File: config.mk
export PLATFORM = ihp-sg13g2
export DESIGN_NAME = pattern_applier
export DESIGN_NICKNAME = d
export VERILOG_FILES = /design/src/rtl/pattern_applier.sv
export SDC_FILE = /design/constraint.sdc
export NUM_CORES = 1
export LEC_CHECK = 0
export ABC_CLOCK_PERIOD_IN_PS = 1500
export BUFFER_PORTS_ARGS = -buffer_cell sg13g2_buf_2
export CAP_MARGIN = 0
export CORE_MARGIN = 24
export CORE_UTILIZATION = 40
export DETAILED_ROUTE_END_ITERATION = 8
export PLACE_DENSITY = 0.61
export SLEW_MARGIN = 15
export SYNTH_ARGS = -nofsm -noshare
export SYNTH_HDL_FRONTEND = slang
export SYNTH_SLANG_ARGS = --single-unit
File: constraint.sdc
create_clock -name clk -period 1.5 [get_ports clk]
set_input_delay 0.075 -clock clk [delete_from_list [all_inputs] [get_ports clk]]
set_output_delay 0.075 -clock clk [all_outputs]
set_load 0.1 [all_outputs]
File: src/rtl/pattern_applier.sv
// Pattern applier/comparator: drives stored stimuli onto a combinational DUT,
// waits a fixed settle time, then checks the response under a care mask.
module pattern_applier #(
    parameter int NINPUTS  = 5,
    parameter int NOUTPUTS = 1,
    parameter int DEPTH    = 16,
    parameter int AW       = 4,
    parameter int SETTLE   = 2
) (
    input  logic                clk,
    input  logic                rst,
    input  logic                pat_we,
    input  logic [AW-1:0]       pat_addr,
    input  logic [NINPUTS-1:0]  pat_stim,
    input  logic [NOUTPUTS-1:0] pat_exp,
    input  logic [NOUTPUTS-1:0] pat_mask,
    input  logic [AW:0]         npat,
    input  logic                start,
    output logic [NINPUTS-1:0]  dut_in,
    input  logic [NOUTPUTS-1:0] dut_out,
    output logic                busy,
    output logic                done,
    output logic                pass,
    output logic [AW-1:0]       pattern_number,
    output logic [AW:0]         fail_count,
    output logic                first_fail_valid,
    output logic [AW-1:0]       first_fail_pattern
);

    localparam int CW = (SETTLE > 1) ? $clog2(SETTLE) : 1;
    localparam logic [AW:0] DEPTH_C = (AW+1)'(DEPTH);
    localparam logic [AW:0] FC_MAX  = '1;

    typedef enum logic [2:0] {S_IDLE, S_APPLY, S_SETTLE, S_STROBE, S_FINISH} state_t;

    logic [NINPUTS-1:0]  stim_mem [DEPTH];
    logic [NOUTPUTS-1:0] exp_mem  [DEPTH];
    logic [NOUTPUTS-1:0] mask_mem [DEPTH];

    state_t              state_q, state_d;
    logic [NINPUTS-1:0]  dut_in_q, dut_in_d;
    logic                busy_q, busy_d, done_q, done_d, pass_q, pass_d;
    logic [AW-1:0]       pn_q, pn_d, ffp_q, ffp_d;
    logic [AW:0]         fc_q, fc_d, npat_q, npat_d;
    logic                ffv_q, ffv_d;
    logic [CW-1:0]       cnt_q, cnt_d;
    logic                mismatch;

    // Pattern memory has no reset; writes are locked out for the whole run.
    always_ff @(posedge clk) begin
        if (pat_we && !busy_q && ({1'b0, pat_addr} < DEPTH_C)) begin
            stim_mem[pat_addr] <= pat_stim;
            exp_mem[pat_addr]  <= pat_exp;
            mask_mem[pat_addr] <= pat_mask;
        end
    end

    assign mismatch = |((dut_out ^ exp_mem[pn_q]) & mask_mem[pn_q]);

    always_comb begin
        state_d  = state_q;
        dut_in_d = dut_in_q;
        busy_d   = busy_q;
        done_d   = 1'b0;
        pass_d   = pass_q;
        pn_d     = pn_q;
        fc_d     = fc_q;
        ffv_d    = ffv_q;
        ffp_d    = ffp_q;
        npat_d   = npat_q;
        cnt_d    = cnt_q;
        case (state_q)
            S_IDLE: begin
                if (start) begin
                    fc_d   = '0;
                    ffv_d  = 1'b0;
                    ffp_d  = '0;
                    pass_d = 1'b0;
                    npat_d = (npat > DEPTH_C) ? DEPTH_C : npat;
                    if (npat == '0) begin
                        state_d = S_FINISH;
                    end else begin
                        pn_d    = '0;
                        busy_d  = 1'b1;
                        state_d = S_APPLY;
                    end
                end
            end
            S_APPLY: begin
                dut_in_d = stim_mem[pn_q];
                cnt_d    = CW'(SETTLE - 1);
                state_d  = S_SETTLE;
            end
            S_SETTLE: begin
                if (cnt_q == '0) state_d = S_STROBE;
                else             cnt_d   = cnt_q - 1'b1;
            end
            S_STROBE: begin
                if (mismatch) begin
                    if (fc_q != FC_MAX) fc_d = fc_q + 1'b1;
                    if (!ffv_q) begin
                        ffv_d = 1'b1;
                        ffp_d = pn_q;
                    end
                end
                if ({1'b0, pn_q} == npat_q - 1'b1) begin
                    state_d = S_FINISH;
                end else begin
                    pn_d    = pn_q + 1'b1;
                    state_d = S_APPLY;
                end
            end
            S_FINISH: begin
                busy_d  = 1'b0;
                done_d  = 1'b1;
                pass_d  = (fc_q == '0);
                state_d = S_IDLE;
            end
            default: state_d = S_IDLE;
        endcase
    end

    always_ff @(posedge clk or posedge rst) begin
        if (rst) begin
            state_q  <= S_IDLE;
            dut_in_q <= '0;
            busy_q   <= 1'b0;
            done_q   <= 1'b0;
            pass_q   <= 1'b0;
            pn_q     <= '0;
            fc_q     <= '0;
            ffv_q    <= 1'b0;
            ffp_q    <= '0;
            npat_q   <= '0;
            cnt_q    <= '0;
        end else begin
            state_q  <= state_d;
            dut_in_q <= dut_in_d;
            busy_q   <= busy_d;
            done_q   <= done_d;
            pass_q   <= pass_d;
            pn_q     <= pn_d;
            fc_q     <= fc_d;
            ffv_q    <= ffv_d;
            ffp_q    <= ffp_d;
            npat_q   <= npat_d;
            cnt_q    <= cnt_d;
        end
    end

    assign dut_in             = dut_in_q;
    assign busy               = busy_q;
    assign done               = done_q;
    assign pass               = pass_q;
    assign pattern_number     = pn_q;
    assign fail_count         = fc_q;
    assign first_fail_valid   = ffv_q;
    assign first_fail_pattern = ffp_q;

endmodule

==> results of run 1 <==
-- logic make-up after synthesis --
group	after synthesis	synth area share, %
compound gates	32	2.416
mux	159	28.10
flops	143	56.19
simple gates	117	8.165
other cells	1	0.05822
buf+inv	61	4.715
xor+xnor	3	0.3493
-- critical path, stage by stage (launching register included) --
cell	delay (ns)
dfrbpq_2	0.27
mux4_1	0.27
mux2_1	0.13
mux2_1	0.13
a221oi_1	0.10
buf_2	0.13
buf_2	0.09
nand2b_2	0.10
mux2_1	0.15
-- metrics by stage --
| step | power, uW | setup WS, ns | cell area, um2 |
|---|---|---|---|
| after floorplan | 9233 | -0.002814 | 13290 |
| after global placement | 9708 | -0.01525 | 13630 |
| after detailed placement | 9785 | -0.02636 | 13630 |
| after CTS | 14400 | 0.005568 | 15500 |
| after global routing | 14860 | -0.04267 | 15530 |
| final | 14360 | 0.02110 | 15530 |
-- synthesized netlist by cell type, drive strengths merged (3+ instances only) --
master / n / area (um2)
nand2b: 22 / 205.0
buf: 50 / 522.5
inv: 11 / 65.32
o21ai: 19 / 172.4
a21oi: 10 / 90.72
xnor2: 3 / 43.55
nor3: 3 / 27.22
nor2: 29 / 210.5
nor2b: 5 / 45.36
mux4: 31 / 1181
nand3: 8 / 72.58
nand4: 4 / 43.55
nor4: 7 / 76.20
nand2: 22 / 159.7
dfrbpq: 143 / 7005
mux2: 128 / 2322
and2: 10 / 90.72
-- per-layer routing --
layer | vias to the layer above | part of all wire, %
Metal1 | 2361 | -
Metal2 | 2072 | 54
Metal3 | 49 | 44
Metal4 | 0 | 1.6
Metal5 | - | 0
-- flip-flops by register name, summed over array words and instances, names as in the netlist --
signal              count
pattern_number          4
fail_count              5
first_fail_pattern      4
exp_mem                16
state_q                 3
dut_in                  5
npat_q                  5
stim_mem               80
pass                    1
done                    1
first_fail_valid        1
cnt_q                   1
busy                    1
mask_mem               16
-- worst max path at each step --
stage | start | endpoint | cells past startpoint
2_1_floorplan | pattern_number[2] | first_fail_pattern[0] | 8
3_3_place_gp | pattern_number[2] | fail_count[1] | 9
3_5_place_dp | pattern_number[2] | fail_count[1] | 9
4_1_cts | pattern_number[1] | fail_count[1] | 8
5_1_grt | pattern_number[2] | first_fail_pattern[1] | 8
6_report | pattern_number[2] | first_fail_pattern[2] | 8
-- final cells by class --
type | instances | area, um2 | area share, %
clock buffer | 49 | 1504 | 9.683
inverter | 11 | 65.32 | 0.4205
clock inverter | 15 | 81.65 | 0.5256
timing repair buffer | 124 | 1187 | 7.639
multi-input combinational | 311 | 4870 | 31.35
tie | 112 | 812.9 | 5.233
sequential | 143 | 7013 | 45.15
-- what timing repair did --
action / 4_1_cts / 5_1_grt
hold buffers: 16 / 0
hold endpoints to repair: 19 / 0
setup buffers: 2 / 3
setup endpoints to repair: 3 / 19
cloned: 0 / 0
gates resized for setup: 2 / 3
-- power groups by stage --
| stage | Sequential [uW] | Clock (uW) | Combinational (uW) |
|---|---|---|---|
| 6_report | 6570 | 4570 | 3220 |
| 5_1_grt | 6640 | 4800 | 3420 |
| 4_1_cts | 6580 | 4610 | 3210 |
| 3_5_place_dp | 6620 | 0 | 3160 |
| 3_3_place_gp | 6590 | 0 | 3120 |
| 2_1_floorplan | 6970 | 0 | 2260 |
==> out/metrics.yaml, run 1 <==
run_status:
  status: "finished, violations left"
  violations: "fanout limit"
timing:
  drv_fanout: 1
  setup_viol: 0
  max_clock_freq_ghz: 0.6762
  final.min_clock_period_ns: 1.479
  hold_violations: 0
  fin_crit_sh_pct: 98.59
  slew_viol_final: 0
  skew_ns: 0.005223
  worst_pin_slew_ns: 0.3424
  rsz0062_at_grt: "true"
  setup_tns_ns: 0
  slew_headroom_pct: 86.34
  hold_ws_ns: 0.08272
power:
  clkPwrFrac_pct: 31.8
  internal-power_uw: 11100
  combPwrFrac_pct: 22.4
  leakage_uw: 1.046
  p_per_area_nw_per_um2: 924.6
  vdd_drop_max_uv: 7104
  switchingPower_uw: 3264
  power_frac_seq_pct: 45.8
  swShare_pct: 22.73
run:
  drv_cap: 0
logic_synthesis:
  yosys_warnings: 1
  synth.distinct_cells: 32
  ys_ff_latch: 143
  avgSynthCellArea_um2: 24.16
  synth_seq_area_share_pct: 56.19
  synth_flop_cell: "dfrbpq_1"
  netlist_area_um2: 12470
  netlist_instances: 516
hold_path:
  hold_depth: 3
  hp-class: "in2reg"
  hold_path.startpoint: "pat_stim[0]"
  min_to: "stim_mem[9][0]"
placed_design:
  place_congestion: 0.5293
  dp_hpwl_um: 16910
  port_buffers: 42
  dp.cells: 680
clock_tree:
  cts_inserted_buffers: 49
  htreeDepth: 5
  cts_buffer_depth: 3
  clkSlewWorstSetupHoldPaths_ns: 0.03
  cts_root_buf: "buf_8"
  insertion_delay_ns: 0.37
  tritoncts: "done"
  cts_num_sinks: 143
routing:
  remaining_drc_errors: 0
  vias_per_cell: 5.859
  wl_metal4_um: 362
  wl_metal3_um: 10280
  drtIter0Drc: 176
  first_pass_iters: 4
  routed_wl_um: 23270
  vias: 4482
  ant_nets: 0
  wire_per_inst_um: 30.42
  drt-metal2-wl_um: 12630
global_route:
  top_usage_layer: "Metal2"
  grt_pass1_vias: 4870
  grt_antenna_before_repair: 0
  grt-ovfl-total: 0
  grt_pass1_wl_um: 35760
  grt_use_total_pct: 6.281
  grtUsagemetal2_pct: 15.91
  grt_max_degree: 17
  grtUsagemetal3_pct: 9.863
  grt_use_metal4_pct: 0
critical_path:
  worstSetupStartpointType: "flop"
  reg2reg_depth: 8
  critPathArrivalTime_ns: 1.73
  r2r_end: "first_fail_pattern[2]"
  cp.required_ns: 1.75
  r2r_start: "pattern_number[2]"
  end_kind: "flop"
  critPathKind: "reg2reg"
  critPathMaxFanout: 7
  r2r_setup_slack_ns: 0.02
finish:
  stdcell_count: 765
  mostFrequentLayoutCells: "139 x dfrbpq_1, 128 x mux2_1, 112 x tiehi"
  nFillCells: 1673
  area_growth_pct: 24.60
  drive_gt1_share_pct: 15.69
  num-nets-final: 773
  final_common_cell: "dfrbpq_1"
  antennaDiodeCount: 0
  final_util_pct: 50.71
floorplanning:
  coreArea_um2: 30630
  rows: 46
  ioPinCount: 43
  dieArea_um2: 50420
  die_h_um: 224.5
  chipWidth_um: 224.5
  tap-cell-count: 0
  initial_core_util_pct: 40.70
Note: power is estimated with default switching activity, not from simulation.
==> inputs of run 2 (changes only) <==
--- a/config.mk
+++ b/config.mk
@@ -8,10 +8,12 @@
 export ABC_CLOCK_PERIOD_IN_PS = 1500
 export BUFFER_PORTS_ARGS = -buffer_cell sg13g2_buf_2
 export CAP_MARGIN = 0
+export CELL_PAD_IN_SITES_DETAIL_PLACEMENT = 0
+export CELL_PAD_IN_SITES_GLOBAL_PLACEMENT = 1
 export CORE_MARGIN = 24
 export CORE_UTILIZATION = 40
 export DETAILED_ROUTE_END_ITERATION = 8
-export PLACE_DENSITY = 0.61
+export PLACE_DENSITY = 0.69
 export SLEW_MARGIN = 15
 export SYNTH_ARGS = -nofsm -noshare
 export SYNTH_HDL_FRONTEND = slang
==> out/metrics.yaml, run 2 (synthesis gave the netlist of run 1 again) <==
timing:
  final.min_clock_period_ns: 1.446
  slew_headroom_pct: 87.02
  setup_viol: 0
  fin_crit_sh_pct: 96.42
  max_clock_freq_ghz: 0.6914
  skew_ns: 0.003992
  hold_violations: 0
  rsz0062_at_grt: "true"
  worst_pin_slew_ns: 0.3254
  slew_viol_final: 0
  drv_fanout: 1
global_route:
  grt_max_degree: 17
  grt_pass1_wl_um: 35900
  grt_pass1_vias: 5096
  grt-ovfl-total: 0
  grt_use_total_pct: 6.232
  grt_antenna_before_repair: 0
routing:
  remaining_drc_errors: 0
  vias: 4529
  routed_wl_um: 23180
  first_pass_iters: 4
  drt-metal2-wl_um: 12790
  ant_nets: 0
  wl_metal3_um: 10270
  drtIter0Drc: 125
  wire_per_inst_um: 29.87
  wl_metal4_um: 109
  top_layer: "Metal4"
  vias_per_cell: 5.836
finish:
  nFillCells: 1655
  final_common_cell: "dfrbpq_1"
  stdcell_area_um2: 15680
  stdcell_count: 776
  reg_top3: "stim_mem x80, exp_mem x16, mask_mem x16"
  num-nets-final: 784
  antennaDiodeCount: 0
  mostFrequentLayoutCells: "139 x dfrbpq_1, 128 x mux2_1, 112 x tiehi"
  largest_register: "stim_mem"
  largest_reg_flops: 80
  area_growth_pct: 25.77
  drive_gt1_share_pct: 15.59
placed_design:
  dp_hpwl_um: 17190
  dp.cells: 687
  dpl_cell_area_um2: 13690
  place_congestion: 0.5034
  port_buffers: 42
critical_path:
  cp.required_ns: 1.74
  critPathArrivalTime_ns: 1.69
  critPathMaxFanout: 8
  timing.critical_path.buf_inv: 3
  end_kind: "flop"
  crit_family: "multiplexers"
  worstSetupStartpointType: "flop"
  slowest_delay_ns: 0.24
  crit_chain: "buf_1 -> mux4_1 -> mux2_1 -> mux2_1 -> a221oi_1 -> buf_2 -> buf_2 -> and4_1 -> nor3_1"
  worst_path_max_delay_cell: "dfrbpq_2"
  critPathKind: "reg2reg"
power:
  p_per_area_nw_per_um2: 920.5
  vdd_drop_max_uv: 7642
  leakage_uw: 1.042
clock_tree:
  clkSlewWorstSetupHoldPaths_ns: 0.03
  cts_inserted_buffers: 49
  htreeDepth: 5
  cts_num_sinks: 143
  tritoncts: "done"
  cts_root_buf: "buf_8"
  cts_buffer_depth: 3
  insertion_delay_ns: 0.37
hold_path:
  hp-class: "in2reg"
floorplanning:
  die_h_um: 224.5
  tap-cell-count: 0
  dieArea_um2: 50420
  initial_core_util_pct: 40.70
  rows: 46
  coreArea_um2: 30630
  chipWidth_um: 224.5
  ioPinCount: 43
run_status:
  violations: "fanout limit"
  status: "finished, violations left"
run:
  drv_cap: 0
==> run 2: layer usage <==
layer | track usage [%] | vias up
Metal1 | - | 2372
Metal2 | 15.46 | 2131
Metal3 | 10.04 | 26
Metal4 | 0 | 0
Metal5 | 0 | -
==> run 2: final cells by class <==
type	instances	area, um2	share of cell area (%)
tie cells	112	812.9	5.184
flip-flops and latches	143	7013	44.72
clock buffers	49	1504	9.593
inverters	11	65.32	0.4166
clock inverters	15	81.65	0.5207
multi-input cells	311	4872	31.07
repair buffers	135	1332	8.493
==> run 2: what timing repair did <==
action / 4_1_cts / 5_1_grt
pin swaps: 0 / 2
endpoints found under the setup margin: 7 / 23
gates resized for setup: 2 / 7
setup buffers: 2 / 5
hold endpoints to repair: 24 / 0
hold buffers: 18 / 0
==> run 2: power breakdown <==
group	switching [uW]	internal [uW]	total, uW
clock	1380	3190	4570
sequential	328	6210	6540
combinational	1570	1750	3320
total	3280	11200	14400
==> run 2: worst register-to-register path, stage by stage, from the launching register on <==
cell	delay, ns
dfrbpq_2	0.24
buf_1	0.12
mux4_1	0.15
mux2_1	0.13
mux2_1	0.13
a221oi_1	0.10
buf_2	0.16
buf_2	0.10
and4_1	0.16
nor3_1	0.04
==> run 2: path summary, 6_finish.rpt <==
| path | from | cells past startpoint | to | slack, ns |
|---|---|---|---|---|
| worst max-delay path | pattern_number[3] | 9 | fail_count[3] | 0.05 |
| worst min-delay path | pat_addr[0] | 4 | exp_mem[12] | 0.19 |
| worst max register to register | pattern_number[3] | 9 | fail_count[3] | 0.05 |
| worst min register to register | pass | 2 | pass | 0.29 |
| max in group asynchronous | rst | 4 | dut_in[3] | 0.79 |
| min in group asynchronous | rst | 3 | done | 0.39 |
==> run 2: metrics by stage <==
| stage | setup TNS [ns] | hold slack (ns) | worst slack (ns) | utilization (%) | power, uW |
|---|---|---|---|---|---|
| 4_1_cts | 0 | 0.1590 | 0.01316 | 50.94 | 14450 |
| 3_3_place_gp | -0.1270 | 0.2619 | -0.04677 | 44.69 | 9747 |
| 5_1_grt | -0.1125 | 0.1877 | -0.03098 | 51.19 | 14930 |
| 3_5_place_dp | -0.2323 | 0.2704 | -0.08594 | 44.69 | 9806 |
| 6_report | 0 | 0.1871 | 0.05369 | 51.19 | 14430 |
| 2_1_floorplan | -0.01125 | 0.1839 | -0.002814 | - | 9233 |
==> inputs of run 3 (changes only) <==
--- a/config.mk
+++ b/config.mk
@@ -11,9 +11,9 @@
 export CELL_PAD_IN_SITES_DETAIL_PLACEMENT = 0
 export CELL_PAD_IN_SITES_GLOBAL_PLACEMENT = 1
 export CORE_MARGIN = 24
-export CORE_UTILIZATION = 40
+export CORE_UTILIZATION = 42
 export DETAILED_ROUTE_END_ITERATION = 8
-export PLACE_DENSITY = 0.69
+export PLACE_DENSITY = 0.72
 export SLEW_MARGIN = 15
 export SYNTH_ARGS = -nofsm -noshare
 export SYNTH_HDL_FRONTEND = slang
==> out/metrics.yaml, run 3 (synthesis gave the netlist of run 1 again) <==
run_status:
  status: "finished, violations left"
  violations: "fanout limit"
critical_path:
  worstSetupStartpointType: "flop"
  critPathKind: "reg2reg"
  critPathMaxFanout: 7
  cp.required_ns: 1.74
  critPathArrivalTime_ns: 1.64
  end_kind: "flop"
finish:
  area_growth_pct: 24.89
  largest_register: "stim_mem"
  reg_top3: "stim_mem x80, exp_mem x16, mask_mem x16"
  drive_gt1_share_pct: 15.43
  final_util_pct: 54.48
  num-nets-final: 779
  mostFrequentLayoutCells: "139 x dfrbpq_1, 128 x mux2_1, 112 x tiehi"
  seqCellArea_um2: 7013
  final_common_cell: "dfrbpq_1"
  multi_input_area_um2: 4866
  antennaDiodeCount: 0
  stdcell_count: 771
  nFillCells: 1479
  largest_reg_flops: 80
global_route:
  grt_max_degree: 17
  grt-ovfl-total: 0
  grt_pass1_wl_um: 35260
  grt_use_total_pct: 6.595
  grt_pass1_vias: 4783
  grt_antenna_before_repair: 0
routing:
  routed_wl_um: 23370
  ant_nets: 0
  vias_per_cell: 5.826
  wire_per_inst_um: 30.31
  remaining_drc_errors: 0
  vias: 4492
  first_pass_iters: 4
  drtIter0Drc: 200
floorplanning:
  coreArea_um2: 28580
  chipWidth_um: 220.3
  rows: 44
  initial_core_util_pct: 43.62
  dieArea_um2: 48530
  die_h_um: 220.3
  ioPinCount: 43
  tap-cell-count: 0
hold_path:
  hp-class: "in2async"
timing:
  drv_fanout: 1
  worst_pin_slew_ns: 0.3548
  slew_viol_final: 0
  setup_viol: 0
  setup_tns_ns: 0
  setup_slack_ns: 0.1006
  final.min_clock_period_ns: 1.399
  hold_ws_ns: 0.05701
  skew_ns: 0.005885
  slew_headroom_pct: 85.85
  fin_crit_sh_pct: 93.29
  max_clock_freq_ghz: 0.7146
  hold_violations: 0
placed_design:
  dp_hpwl_um: 17290
  port_buffers: 42
  dp.cells: 690
  place_ws_ns: 0.05703
  place_congestion: 0.5142
power:
  leakage_uw: 0.9197
  p_per_area_nw_per_um2: 924.2
  vdd_drop_max_uv: 16320
clock_tree:
  insertion_delay_ns: 0.37
  tritoncts: "done"
  cts_buffer_depth: 3
  clkSlewWorstSetupHoldPaths_ns: 0.03
  cts_num_sinks: 143
  htreeDepth: 5
  cts_inserted_buffers: 49
  cts_root_buf: "buf_8"
run:
  drv_cap: 0
[run 3: cell count changes in the layout (fill, tap and decap cells not counted)]
cell	change
a21oi_1	+1
a21oi_2	-1
buf_1	+2
buf_2	-2
buf_4	+3
buf_8	-2
dlygate4sd3_1	-6
[run 3: report_power, final]
group          internal [uW]  total, uW  switching (uW)
clock                   3190       4570            1380
combinational           1730       3260            1530
sequential              6210       6560             344
[run 3: path summary, 6_finish.rpt]
path | from | to | slack [ns] | depth (start not counted)
max | pattern_number[1] | fail_count[1] | 0.10 | 8
min | rst | npat_q[2] | 0.06 | 2
max reg2reg | pattern_number[1] | fail_count[1] | 0.10 | 8
min reg2reg | pass | pass | 0.29 | 2
max in group asynchronous | rst | dut_in[2] | 1.12 | 3
min in group clk | pat_addr[1] | stim_mem[4][3] | 0.06 | 3
[run 3: final cells by class]
cell class | count | area share [%]
flip-flops and latches | 143 | 45.04
multi-input cells | 311 | 31.26
clock buffers | 49 | 9.661
repair buffers | 130 | 7.878
tie cells | 112 | 5.221
clock inverters | 15 | 0.5244
inverters | 11 | 0.4195
[run 3: metrics by stage]
stage	instance area, um2	total power, uW
CTS	15500	14400
detailed placement	13720	9795
global placement	13720	9750
floorplan	13290	9233
finish	15570	14390
global route	15570	14890
[run 3: per-layer routing]
metal / part of all wire (%) / vias up / GRT usage [%] / wire (um)
Metal5: 0 / - / 0 / 0
Metal3: 42 / 48 / 10.04 / 9869
Metal4: 1.1 / 0 / 0 / 264
Metal1: - / 2370 / - / -
Metal2: 57 / 2074 / 17.10 / 13240
[run 3: critical path: stages (launching register included)]
cell	delay [ns]
dfrbpq_2	0.22
mux4_1	0.24
mux2_1	0.12
xnor2_1	0.10
a221oi_1	0.16
buf_4	0.16
buf_2	0.09
a21o_1	0.12
a21oi_1	0.06
[run 3: what timing repair did]
| action | in CTS | in global routing |
|---|---|---|
| setup endpoints to repair | 0 | 14 |
| gates resized for setup | 0 | 6 |
| hold buffers | 12 | 0 |
| hold endpoints to repair | 11 | 0 |
| setup buffers | 0 | 5 |
